<file path="src/rtl/uart_reg_ctrl.sv">
// uart_reg_ctrl: byte-command sequencer between the UART core and a register bank.
// Command bit7 selects write (a data byte follows) or read; the low bits carry the address.
module uart_reg_ctrl #(
  parameter int         ADDR_W   = 7,
  parameter int         TIMEOUT  = 5000000,
  parameter logic [7:0] ACK_BYTE = 8'h55,
  parameter logic [7:0] NAK_BYTE = 8'hEE
) (
  input  logic              clk,
  input  logic              nRst,
  input  logic              recieved,
  input  logic [7:0]        data_rx,
  input  logic              busy_tx,
  output logic              transmit,
  output logic [7:0]        data_tx,
  output logic [ADDR_W-1:0] reg_addr,
  output logic [7:0]        reg_wdata,
  output logic              reg_we,
  input  logic [7:0]        reg_rdata,
  output logic              busy
);

  localparam int               CNT_W   = (TIMEOUT > 2) ? $clog2(TIMEOUT) : 1;
  localparam logic [CNT_W-1:0] CNT_MAX = CNT_W'(TIMEOUT - 1);

  typedef enum logic [2:0] {IDLE, GET_DATA, WR, RD, TX_START, TX_WAIT} state_t;

  state_t            state, state_d;
  logic [CNT_W-1:0]  cnt, cnt_d;
  logic [7:0]        data_tx_d, reg_wdata_d;
  logic [ADDR_W-1:0] reg_addr_d;
  logic              tx_first, tx_first_d;

  always_ff @(posedge clk or negedge nRst) begin
    if (!nRst) begin
      state     <= IDLE;
      cnt       <= '0;
      data_tx   <= '0;
      reg_addr  <= '0;
      reg_wdata <= '0;
      tx_first  <= 1'b0;
      busy      <= 1'b0;
    end else begin
      state     <= state_d;
      cnt       <= cnt_d;
      data_tx   <= data_tx_d;
      reg_addr  <= reg_addr_d;
      reg_wdata <= reg_wdata_d;
      tx_first  <= tx_first_d;
      busy      <= (state_d != IDLE);
    end
  end

  always_comb begin
    state_d     = state;
    cnt_d       = cnt;
    data_tx_d   = data_tx;
    reg_addr_d  = reg_addr;
    reg_wdata_d = reg_wdata;
    tx_first_d  = 1'b0;
    transmit    = 1'b0;
    reg_we      = 1'b0;
    case (state)
      IDLE: begin
        if (recieved) begin
          reg_addr_d = data_rx[ADDR_W-1:0];
          if (data_rx[7]) begin
            state_d = GET_DATA;
            cnt_d   = '0;
          end else begin
            state_d = RD;
          end
        end
      end
      GET_DATA: begin
        // A byte landing in the final allowed cycle still beats the timeout.
        if (recieved) begin
          reg_wdata_d = data_rx;
          state_d     = WR;
        end else if (cnt == CNT_MAX) begin
          data_tx_d = NAK_BYTE;
          state_d   = TX_START;
        end else begin
          cnt_d = cnt + 1'b1;
        end
      end
      WR: begin
        reg_we    = 1'b1;
        data_tx_d = ACK_BYTE;
        state_d   = TX_START;
      end
      RD: begin
        data_tx_d = reg_rdata;
        state_d   = TX_START;
      end
      TX_START: begin
        if (!busy_tx) begin
          transmit   = 1'b1;
          tx_first_d = 1'b1;
          state_d    = TX_WAIT;
        end
      end
      TX_WAIT: begin
        // busy_tx lags the transmit pulse by a cycle, so ignore it right after the pulse.
        if (!tx_first && !busy_tx) state_d = IDLE;
      end
      default: state_d = IDLE;
    endcase
  end

endmodule

</file>
<file path="config.mk">
export PLATFORM = ihp-sg13g2
export DESIGN_NAME = uart_reg_ctrl
export DESIGN_NICKNAME = d
export VERILOG_FILES = /design/src/rtl/uart_reg_ctrl.sv
export SDC_FILE = /design/constraint.sdc
export NUM_CORES = 1
export LEC_CHECK = 0
export BUFFER_PORTS_ARGS = -buffer_cell sg13g2_buf_4
export CAP_MARGIN = 10
export CORE_MARGIN = 20
export CORE_UTILIZATION = 25
export CTS_BUF_LIST = sg13g2_buf_4 sg13g2_buf_8
export CTS_CLUSTER_DIAMETER = 150
export DETAILED_ROUTE_END_ITERATION = 12
export SETUP_SLACK_MARGIN = 0.3
export SLEW_MARGIN = 20
export SYNTH_ARGS = -nofsm -noshare
export SYNTH_HDL_FRONTEND = slang
export SYNTH_SLANG_ARGS = --single-unit
</file>
<file path="constraint.sdc">
create_clock -name clk -period 2.35 [get_ports clk]
set_clock_uncertainty 0.1 [all_clocks]
set_input_delay 0.1175 -clock clk [delete_from_list [all_inputs] [get_ports clk]]
set_output_delay 0.1175 -clock clk [all_outputs]
set_load 0.005 [all_outputs]
</file>
==> After elaboration in Yosys (flattened, before gate mapping) <==
Index checks and enable logic that the tools add are counted.
{ "totals": {"ff_bits": 51, "in_bits": 20, "elab_cells": 49} }
{ "classes": {"n_addsub": 1, "n_eq_ne": 11, "mux": 18, "reduce_logical": 12} }
{ "op_table": {"columns": ["cell", "n"], "rows": [
  ["$mux 23", 4],
  ["$pmux 23 s2", 1],
  ["$pmux 8 s3", 1],
  ["$add 23x1->23 const B", 1],
  ["$eq 23x23->1 const B", 1],
  ["$mux 8", 2],
  ["$mux 3", 5],
  ["$pmux 3 s5", 1],
  ["$ne 2x2->1 const B", 5],
  ["$eq 3x2->1 const B", 2],
  ["$eq 3x3->1 const B", 2],
  ["$reduce_bool 3->1", 2],
  ["$reduce_and 5->1", 1],
  ["$reduce_and 2->1", 2],
  ["$eq 3x1->1 const B", 1],
  ["$logic_not 3->1", 1],
  ["$mux 1", 3],
  ["$reduce_and 3->1", 1],
  ["$logic_not 1->1", 2],
  ["$mux 2", 1],
  ["$reduce_bool 2->1", 1],
  ["$reduce_or 2->1", 1],
  ["$logic_and 1x1->1", 1]
]} }

==> Depth between registers and ports, before layout <==
Gate-level depths: netlist of run 1.
{ "logic_depth": {"word_depth": 5, "ltp_mapped": 8} }

==> Least setup slack after synthesis of run 1 <==
Ideal clock, no wire load.
{ "synth_path": {"path_type": "flip-flop to flip-flop", "from": "register cnt[1]", "to": "register cnt[20]", "setup_ns": 0.122, "t_arrival_ns": 1.228, "required_time_ns": 2.128, "slack_ns": 0.900, "path_stages_with_launch": 6, "path_buffers": 0, "synth_period_minus_slack_ns": 1.450, "path_cell_list": "dfrbpq_1 nand4_1 nor4_2 nand4_1 nor3_2 mux2_1"} }
{ "synth_between": {"elab_chain_len": 4} }
{ "synth_rtl": {"columns": ["item", "line", "rtl"], "rows": [
  ["from (decl)", "29", "logic [CNT_W-1:0] cnt, cnt_d;"],
  ["from (signal assigned)", "45", "cnt <= cnt_d;"],
  ["$add 23x1->23", "84", "cnt_d = cnt + 1'b1;"],
  ["$mux 23", "80", "end else if (cnt == CNT_MAX) begin"],
  ["$mux 23", "77", "if (recieved) begin"],
  ["$pmux 23 s2", "63", "case (state)"]
]} }
Several ways; a longest one is shown, not always the timed one. The select of a mux whose other input is x is not followed.
A chain may end at the register's enable or synchronous reset.

==> Final worst setup path of run 1 <==
{ "layout_path": {"from": "register state[1]", "to": "register cnt[11]"} }
{ "layout_between": {"elab_chain_len": 3} }
{ "layout_rtl": {"columns": ["item", "line", "rtl"], "rows": [
  ["from (decl)", "28", "state_t state, state_d;"],
  ["from (signal assigned)", "44", "state <= state_d;"],
  ["$eq 3x1->1 / $logic_not 3->1 (equally long branches)", "63", null],
  ["$ne 2x2->1 (no source line) / $reduce_bool 2->1 (equally long branches)", null, null],
  ["$reduce_and 5->1 (no source line)", null, null]
]} }
Several ways; a longest one is shown, not always the timed one.

==> results.sh, run 1 <==
export IMPL_netlist_instances=254
export IMPL_status="complete, no violations"
export IMPL_comb_power_share_pct=26.3
export IMPL_die_w_um=175.4
export IMPL_tightest_slew_ns=0.4821
export IMPL_clockRootBuffer="buf_4"
export IMPL_core_um2=17840
export IMPL_wl_metal4_um=56
export IMPL_ys_seq_area_share_pct=54.51
export IMPL_wl_metal2_um=4417
export IMPL_die_area_um2=30770
export IMPL_hp_class="in -> reg"
export IMPL_post_cts_resized=0
export IMPL_fin_crit_ns=1.601
export IMPL_synth_top_area_cell="dfrbpq_1"
export IMPL_ant_nets=0
export IMPL_power_density_nw_per_um2=472.1
export IMPL_synthesis_area_um2=4583
export IMPL_drv_slew=0
export IMPL_p_int_mw=2.101
export IMPL_final_nets=352
export IMPL_crit_fanout=8
export IMPL_diodes=0
export IMPL_synth_top_area_share_pct=54.51
export IMPL_grt_pass1_wl_um=13650
export IMPL_syn_to_final_growth_pct=24.31
export IMPL_worstSetupPathType="reg -> reg"
export IMPL_total_power_mw=2.690
export IMPL_clockPowerShare_pct=12.4
export IMPL_overflow=0
export IMPL_mostFrequentLayoutCell="buf_4"
export IMPL_p_switching_uw=588.4
export IMPL_final_hold_violation_count=0
export IMPL_wl_metal3_um=4151
export IMPL_rsz0062_at_grt="no"
export IMPL_row_count=35
export IMPL_start_util_pct=25.68
export IMPL_fin_setup_tns_ns=0
export IMPL_p_leak_nw=792.5
export IMPL_drcViolationCount=0
export IMPL_grt_pass1_vias=2209
export IMPL_synthDistinctLibCells=30
export IMPL_synth_nets=274
export IMPL_sw_frac_of_total_pct=21.87
export IMPL_netlist_top_cells_area="dfrbpq_1, mux2_1, a21oi_1, o21ai_1, or3_1"
export IMPL_numCtsBuffers=9
export IMPL_critical_path_required_ns=2.36
export IMPL_final_cell_mix="buf_4, dfrbpq_1, inv_1"
export IMPL_cts_tree="done"
export IMPL_viasPerCell=6.221
export IMPL_drtIter0Drc=89
export IMPL_num_vias=2084
export IMPL_finalCritPeriodShare_pct=68.11
export IMPL_ir_worst_vdd_v=0.006629
export IMPL_io_pins=46
export IMPL_die_h_um=175.4
export IMPL_endpoint_kind="register"
export IMPL_path_clk_slew_ns=0.05
export IMPL_max_freq_ghz=0.6248
export IMPL_yosysWarnings=1
export IMPL_io_buffers=45
export IMPL_synth_seq_cells=51
export IMPL_grt_usage_pct=3.765
export IMPL_wl_um=8624
export IMPL_startpoint_type="register"
export IMPL_cts_sinks=51
export IMPL_taps=0
export IMPL_first_pass_iters=4
export IMPL_setup_violations=0
export IMPL_crit_arrival_ns=1.61
export IMPL_maxCapViolations=0
export IMPL_avgRoutedWirePerCell_um=25.74
export IMPL_drv_fanout=0
export IMPL_grt_max_degree=9
export IMPL_final_layout_size_suffix_gt1_share_pct=17.01
export IMPL_maxSlewHeadroom_pct=80.77
export IMPL_clk_path_buf_depth=2
export IMPL_pwr_share_seq_pct=61.3
export IMPL_syn_avg_cell_area_um2=18.04
export IMPL_antenna_found_initial=0
export IMPL_ctsHtreeMaxLevel=3
export IMPL_hpwlAfterDp_um=6688
export IMPL_worstSkewPairLatency_ns=0.23
export IMPL_place_congestion=0.5132
==> kinds of logic after synthesis <==
logic type                after synthesis  synth area share, %
DFF                                    51                54.51
and+or+nand+nor                       112                24.15
buffers and inverters                  25                3.444
muxes                                  17                6.730
AOI/OAI and AO/OA                      41                8.627
xor gates and xnor gates                8                2.534
==> layout make-up <==
class                   count  area (um^2)
fillers                  1159        12150
flip-flops and latches     51         2498
inverters                  14        76.20
clock inverters             5        27.22
multi-input cells         178         1927
clock buffers               9        130.6
repair buffers             78         1038
==> metrics by stage <==
step / cell area (um^2) / utilization, % / hold WS, ns / std cells / setup WS [ns]
after floorplan: 4583 / - / 0.09022 / 254 / 0.9001
after global placement: 5278 / 29.58 / 0.1804 / 305 / 0.7614
after detailed placement: 5278 / 29.58 / 0.1840 / 305 / 0.7793
after CTS: 5697 / 31.93 / 0.01988 / 335 / 0.7522
after global routing: 5697 / 31.93 / 0.02083 / 335 / 0.6395
final: 5697 / 31.93 / 0.03318 / 335 / 0.7495
==> cells in the mapped netlist <==
master / number
or3_1: 11
a21o_1: 3
nor3_2: 1
nand3_1: 13
nand2_1: 15
a21oi_1: 17
buf_1: 10
a221oi_1: 1
and4_1: 6
nor4_2: 1
a22oi_1: 4
or4_1: 1
nor4_1: 2
mux2_1: 17
or3_2: 1
nand4_1: 10
nor2b_1: 4
xnor2_1: 2
nor3_1: 7
and3_1: 3
nand2b_1: 7
and2_1: 11
buf_2: 1
o21ai_1: 16
nand3b_1: 2
or2_1: 3
inv_1: 14
dfrbpq_1: 51
xor2_1: 6
nor2_1: 14
==> metal layers <==
layer | GRT usage [%] | share of wire (%) | up-vias
Metal1 | - | - | 1092
Metal2 | 9.155 | 51 | 975
Metal3 | 6.235 | 48 | 17
Metal4 | 0 | 0.65 | 0
Metal5 | 0 | 0 | -
==> worst max-delay path, stage by stage (launching register included) <==
cell and delay [ns]:
dfrbpq_1 0.21, buf_1 0.13, or2_1 0.12, a21oi_1 0.28
buf_1 0.23, nand4_1 0.17, or3_1 0.16, a21oi_1 0.07
==> what timing repair did <==
action | 4_1_cts | 5_1_grt
hold endpoints to repair | 26 | 0
hold buffers | 16 | 0
setup buffers | 0 | 0
==> power by group through the flow <==
stage	combinational, mW	clock, mW	sequential, mW
CTS	0.724	0.345	1.65
global placement	0.698	0	1.66
detailed placement	0.704	0	1.67
global route	0.776	0.371	1.67
floorplan	0.330	0	1.64
finish	0.708	0.333	1.65
==> worst paths after layout <==
path / from / slack [ns] / cells after the start / end
hold reg to reg: data_tx[5]$_DFFE_PN0P_ / 0.20 / 2 / data_tx[5]$_DFFE_PN0P_
setup / recovery: state[1]$_DFF_PN0_ / 0.75 / 7 / cnt[11]$_DFFE_PN0P_
hold / removal: reg_rdata[0] / 0.03 / 4 / data_tx[0]$_DFFE_PN0P_
max in group asynchronous: nRst / 1.25 / 4 / data_tx[6]$_DFFE_PN0P_
min in group asynchronous: nRst / 0.37 / 2 / reg_addr[1]$_DFFE_PN0P_
setup reg to reg: state[1]$_DFF_PN0_ / 0.75 / 7 / cnt[11]$_DFFE_PN0P_
==> flip-flops by register name (all words and copies together) (netlist names) <==
signal and count:
reg_addr 7, busy 1, tx_first 1, cnt 23, state 3, data_tx 8, reg_wdata 8
(Power assumes the default switching activity.)
==> run 2, diff against run 1 <==
--- a/config.mk
+++ b/config.mk
@@ -5,6 +5,7 @@
 export SDC_FILE = /design/constraint.sdc
 export NUM_CORES = 1
 export LEC_CHECK = 0
+export ABC_AREA = 1
 export BUFFER_PORTS_ARGS = -buffer_cell sg13g2_buf_4
 export CAP_MARGIN = 10
 export CORE_MARGIN = 20
==> constraint.sdc (replaced) <==
create_clock -name clk -period 1.7 [get_ports clk]
set_clock_uncertainty 0.1 [all_clocks]
set_input_delay 0.085 -clock clk [delete_from_list [all_inputs] [get_ports clk]]
set_output_delay 0.085 -clock clk [all_outputs]
set_load 0.005 [all_outputs]
==> results.sh, run 2 <==
export IMPL_ctsHtreeMaxLevel=3
export IMPL_drcViolationCount=0
export IMPL_syn_to_final_growth_pct=47.72
export IMPL_power_density_nw_per_um2=679.8
export IMPL_fin_crit_ns=1.597
export IMPL_rsz0062_at_grt="yes"
export IMPL_numCtsBuffers=9
export IMPL_clk_path_buf_depth=2
export IMPL_place_congestion=0.4725
export IMPL_cts_tree="done"
export IMPL_drv_fanout=0
export IMPL_viasPerCell=5.661
export IMPL_final_cell_mix="buf_1, buf_4, inv_1, dfrbpq_1, nor2_1"
export IMPL_die_w_um=171.0
export IMPL_startpoint_type="register"
export IMPL_worstSkewPairLatency_ns=0.24
export IMPL_hp_class="in -> async"
export IMPL_taps=0
export IMPL_wl_metal2_um=5722
export IMPL_max_stage_delay_ns=0.20
export IMPL_synth_comb_area_leader="simple AND/OR/NAND/NOR gates"
export IMPL_antenna_found_initial=0
export IMPL_die_h_um=171.0
export IMPL_final_core_util_pct=38.90
export IMPL_finalCritPeriodShare_pct=93.95
export IMPL_regArea_um2=2517
export IMPL_first_pass_iters=4
export IMPL_synth_compound_area_share_pct=8.031
export IMPL_maxSlewHeadroom_pct=89.95
export IMPL_dp_slack_ns=0.09928
export IMPL_diodes=0
export IMPL_largest_register_ffs=23
export IMPL_io_pins=46
export IMPL_ir_worst_vdd_v=0.008142
export IMPL_path_clk_slew_ns=0.06
export IMPL_die_area_um2=29240
export IMPL_netlist_top_cells_area="dfrbpq_1, nor2_1, inv_1, nor3_1, a21oi_1"
export IMPL_grt_max_degree=9
export IMPL_tightest_slew_ns=0.2521
export IMPL_setup_violations=0
export IMPL_final_hold_violation_count=0
export IMPL_maxCapViolations=0
export IMPL_regMostFlops="cnt"
export IMPL_synth_top_area_cell="dfrbpq_1"
export IMPL_row_count=33
export IMPL_synthesis_area_um2=4289
export IMPL_mostFrequentLayoutCell="buf_1"
export IMPL_grt_pass1_wl_um=14540
export IMPL_critical_path_required_ns=1.72
export IMPL_slowest_stage="dfrbpq_1"
export IMPL_hpwlAfterDp_um=6359
export IMPL_final_nets=442
export IMPL_r2r_setup_slack_ns=0.10
export IMPL_yosysWarnings=1
export IMPL_synth_most_common_cell="nor2_1"
export IMPL_ys_seq_area_share_pct=58.25
export IMPL_total_power_mw=4.307
export IMPL_final_cells=425
export IMPL_p_leak_nw=666.4
export IMPL_synth_flop_cell="dfrbpq_1"
export IMPL_crit_arrival_ns=1.62
export IMPL_start_util_pct=26.34
export IMPL_top_layer_used="Metal4"
export IMPL_avgRoutedWirePerCell_um=23.74
export IMPL_finalWorstSetupSlack_ns=0.1029
export IMPL_cts_sinks=51
export IMPL_r2r_cells=12
export IMPL_synthTopCellsByCount="nor2_1, dfrbpq_1, inv_1, nor3_1, nand2_1"
export IMPL_synth_nets=294
export IMPL_fin_setup_tns_ns=0
export IMPL_dp_cells=335
export IMPL_grt_usage_pct=4.464
export IMPL_placed_area_um2=5053
export IMPL_status="complete, no violations"
export IMPL_grt_pass1_vias=2303
export IMPL_synth_simple_gate_area_share_pct=26.19
export IMPL_core_um2=16290
export IMPL_netlist_instances=274
export IMPL_wl_metal4_um=700
export IMPL_num_vias=2406
export IMPL_clockRootBuffer="buf_4"
export IMPL_synth_seq_cells=51
export IMPL_final_layout_size_suffix_gt1_share_pct=33.41
export IMPL_startpoint="cnt[2]$_DFFE_PN0P_"
export IMPL_final_area_um2=6336
export IMPL_synth_xor_area_share_pct=0
export IMPL_max_freq_ghz=0.6261
export IMPL_synth_top_area_share_pct=58.25
export IMPL_worstPathCellList="nand3_1 > nor3_2 > buf_2 > nand3_1 > nor2_2 > nand4_1 > nor2_2 > buf_2 > inv_2 > nor2b_2 > nor2_2 > nor2_2"
export IMPL_hold_ws_ns=0.1415
export IMPL_crit_top_cell="nor2_2"
export IMPL_wl_metal3_um=3666
export IMPL_ant_nets=0
export IMPL_overflow=0
export IMPL_fillers=999
export IMPL_wl_um=10090
export IMPL_synth_mux_area_fraction_pct=0.4230
export IMPL_worstReg2RegStart="cnt[2]$_DFFE_PN0P_"
export IMPL_drv_slew=0
export IMPL_endpoint_kind="register"
export IMPL_multi_input_area_um2=1702
export IMPL_reg_top3="cnt x23, data_tx x8, reg_wdata x8"
export IMPL_crit_fanout=3
export IMPL_drtIter0Drc=131
export IMPL_r2r_end="cnt[19]$_DFFE_PN0P_"
export IMPL_synthDistinctLibCells=26
export IMPL_worstSetupPathType="reg -> reg"
export IMPL_syn_avg_cell_area_um2=15.65
export IMPL_io_buffers=45
## run 2: cell types whose count changed after synthesis, sizes merged, moves of 8 or more
cell,change
and2,-9
inv,+34
mux2,-16
nand2,+8
nand4,-8
nor2,+43
nor3,+19
o21ai,-8
or3,-12
## run 2: logic make-up after synthesis
family          Yosys count
mux                       1
flops                    51
buf+inv                  52
compound gates           36
simple gates            134
## run 2: worst max path at each step
stage / slack [ns] / end / depth (start not counted)
global placement: 0.17 / cnt[22]$_DFFE_PN0P_ / 10
finish: 0.10 / cnt[19]$_DFFE_PN0P_ / 12
CTS: 0.21 / cnt[16]$_DFFE_PN0P_ / 9
floorplan: 0.29 / cnt[22]$_DFFE_PN0P_ / 10
global route: 0.02 / cnt[19]$_DFFE_PN0P_ / 12
detailed placement: 0.1 / cnt[22]$_DFFE_PN0P_ / 10
## run 2: critical path: cells and delay by family, from the launching register on
kind                   cells  cell delay, ns
buffers and inverters      3            0.26
flip-flops                 1            0.20
AND/OR/NAND/NOR            9            0.90
## run 2: metal layers
metal / global-route usage (%) / vias to the layer above
Metal5: 0 / -
Metal4: 0.1884 / 0
Metal3: 5.999 / 104
Metal2: 12.47 / 1080
Metal1: - / 1222
## run 2: report_power, final
part           switching [mW]  total, mW  internal, mW
clock                   0.267      0.472         0.204
sequential              0.124       2.19          2.07
combinational           0.732       1.64         0.909
## run 2: area by class of cell
| class | instances | share of cell area [%] |
|---|---|---|
| Clock inverter | 5 | 0.4296 |
| Multi-Input combinational cell | 171 | 26.86 |
| Timing Repair Buffer | 141 | 26.43 |
| Sequential cell | 51 | 39.72 |
| Clock buffer | 9 | 2.062 |
| Inverter | 48 | 4.496 |
## run 2: repair_timing
action,4_1_cts,5_1_grt
setup buffers,44,14
cloned,0,0
pin swaps,16,23
gates resized for setup,40,45
hold endpoints to repair,26,0
setup endpoints to repair,25,40
hold buffers,18,0
==> run 3, diff against run 2 <==
--- a/config.mk
+++ b/config.mk
@@ -13,6 +13,7 @@
 export CTS_BUF_LIST = sg13g2_buf_4 sg13g2_buf_8
 export CTS_CLUSTER_DIAMETER = 150
 export DETAILED_ROUTE_END_ITERATION = 12
+export REMOVE_ABC_BUFFERS = 1
 export SETUP_SLACK_MARGIN = 0.3
 export SLEW_MARGIN = 20
 export SYNTH_ARGS = -nofsm -noshare
==> results.sh, run 3 (same netlist as run 2, synthesis figures left out) <==
export IMPL_ant_nets=0
export IMPL_die_w_um=171.0
export IMPL_final_layout_size_suffix_gt1_share_pct=37.59
export IMPL_drcViolationCount=0
export IMPL_max_freq_ghz=0.6045
export IMPL_drv_fanout=0
export IMPL_busiest_layer="Metal2"
export IMPL_final_area_um2=6474
export IMPL_avgRoutedWirePerCell_um=23.26
export IMPL_dp_slack_ns=0.03175
export IMPL_first_pass_iters=4
export IMPL_syn_to_final_growth_pct=50.93
export IMPL_final_cells=431
export IMPL_clk_path_buf_depth=2
export IMPL_cts_sinks=51
export IMPL_critical_path_required_ns=1.71
export IMPL_grt_max_degree=9
export IMPL_drv_slew=0
export IMPL_finalCritPeriodShare_pct=97.31
export IMPL_ir_worst_vdd_v=0.01349
export IMPL_final_core_util_pct=39.75
export IMPL_taps=0
export IMPL_dp_cells=330
export IMPL_start_util_pct=26.34
export IMPL_fin_crit_ns=1.654
export IMPL_use_metal4_pct=0
export IMPL_final_nets=448
export IMPL_grt_pass1_vias=2410
export IMPL_antenna_found_initial=0
export IMPL_power_density_nw_per_um2=680.7
export IMPL_total_power_mw=4.407
export IMPL_crit_arrival_ns=1.67
export IMPL_p_leak_nw=660.4
export IMPL_reg_top3="cnt x23, data_tx x8, reg_wdata x8"
export IMPL_core_um2=16290
export IMPL_die_h_um=171.0
export IMPL_endpoint_kind="register"
export IMPL_final_hold_violation_count=0
export IMPL_placed_area_um2=5020
export IMPL_rsz0062_at_grt="yes"
export IMPL_hold_ws_ns=0.2024
export IMPL_fin_setup_tns_ns=0
export IMPL_largest_register_ffs=23
export IMPL_startpoint_type="register"
export IMPL_regMostFlops="cnt"
export IMPL_place_congestion=0.4787
export IMPL_hp_class="reg -> reg"
export IMPL_finalWorstSetupSlack_ns=0.04578
export IMPL_overflow=0
export IMPL_viasPerCell=5.624
export IMPL_status="complete, no violations"
export IMPL_grt_pass1_wl_um=14920
export IMPL_io_pins=46
export IMPL_row_count=33
export IMPL_cts_tree="done"
export IMPL_ctsHtreeMaxLevel=3
export IMPL_path_clk_slew_ns=0.05
export IMPL_maxCapViolations=0
export IMPL_wl_um=10020
export IMPL_worstSetupPathType="reg -> reg"
export IMPL_final_cell_mix="buf_4, buf_1, inv_1, dfrbpq_1, nor2_1"
export IMPL_hpwlAfterDp_um=6367
export IMPL_crit_fanout=3
export IMPL_numCtsBuffers=9
export IMPL_worstSkewPairLatency_ns=0.25
export IMPL_maxSlewHeadroom_pct=87.11
export IMPL_grt_usage_pct=4.536
export IMPL_io_buffers=45
export IMPL_drtIter0Drc=180
export IMPL_clockRootBuffer="buf_4"
export IMPL_metal2_usage_pct=12.18
export IMPL_diodes=0
export IMPL_setup_violations=0
export IMPL_use_metal3_pct=6.614
export IMPL_num_vias=2424
export IMPL_tightest_slew_ns=0.3231
export IMPL_die_area_um2=29240
-- run 3: cell count changes in the layout (fill, tap and decap cells not counted), sizes merged --
cell | before | now
buf | 132 | 137
dlygate4sd3 | 18 | 19
-- run 3: worst paths after layout --
kind                       depth (start not counted)                        to  slack (ns)              startpoint
max                                               12       cnt[21]$_DFFE_PN0P_        0.05      cnt[1]$_DFFE_PN0P_
min                                                2    data_tx[6]$_DFFE_PN0P_        0.20  data_tx[6]$_DFFE_PN0P_
max reg2reg                                       12       cnt[21]$_DFFE_PN0P_        0.05      cnt[1]$_DFFE_PN0P_
min reg2reg                                        2    data_tx[6]$_DFFE_PN0P_        0.20  data_tx[6]$_DFFE_PN0P_
max in group asynchronous                          4  reg_wdata[3]$_DFFE_PN0P_        0.60                    nRst
min in group asynchronous                          2        cnt[9]$_DFFE_PN0P_        0.32                    nRst
-- run 3: where the power goes --
group	total, mW	switching (mW)	internal, mW
clock network	0.479	0.274	0.204
logic	1.73	0.765	0.970
registers	2.19	0.123	2.07
-- run 3: cell type report --
type	instances	area (um^2)
fillers	990	9812
flip-flops and latches	51	2522
repair buffers	147	1767
multi-input cells	171	1745
inverters	48	281.2
clock buffers	9	130.6
clock inverters	5	27.22
-- run 3: per-layer routing --
layer	share of wire, %	wire [um]
Metal2	56	5589
Metal3	39	3956
Metal4	4.8	478
Metal5	0	0
-- run 3: what timing repair did --
| item | 4_1_cts | 5_1_grt |
|---|---|---|
| setup buffers | 50 | 18 |
| resized for setup | 43 | 60 |
| hold endpoints to repair | 26 | 0 |
| hold buffers | 19 | 0 |
| setup endpoints to repair | 25 | 42 |
| pin swaps | 18 | 27 |
-- run 3: critical path, stage by stage, from the launching register on --
cell      delay (ns)
dfrbpq_2        0.20
nand3_1         0.11
nor3_2          0.11
buf_2           0.11
buf_1           0.07
nand3_1         0.11
nor2_2          0.12
nand4_1         0.13
nor2_2          0.09
nand2b_1        0.13
nor2_1          0.12
nor2_1          0.07
nor3_2          0.07
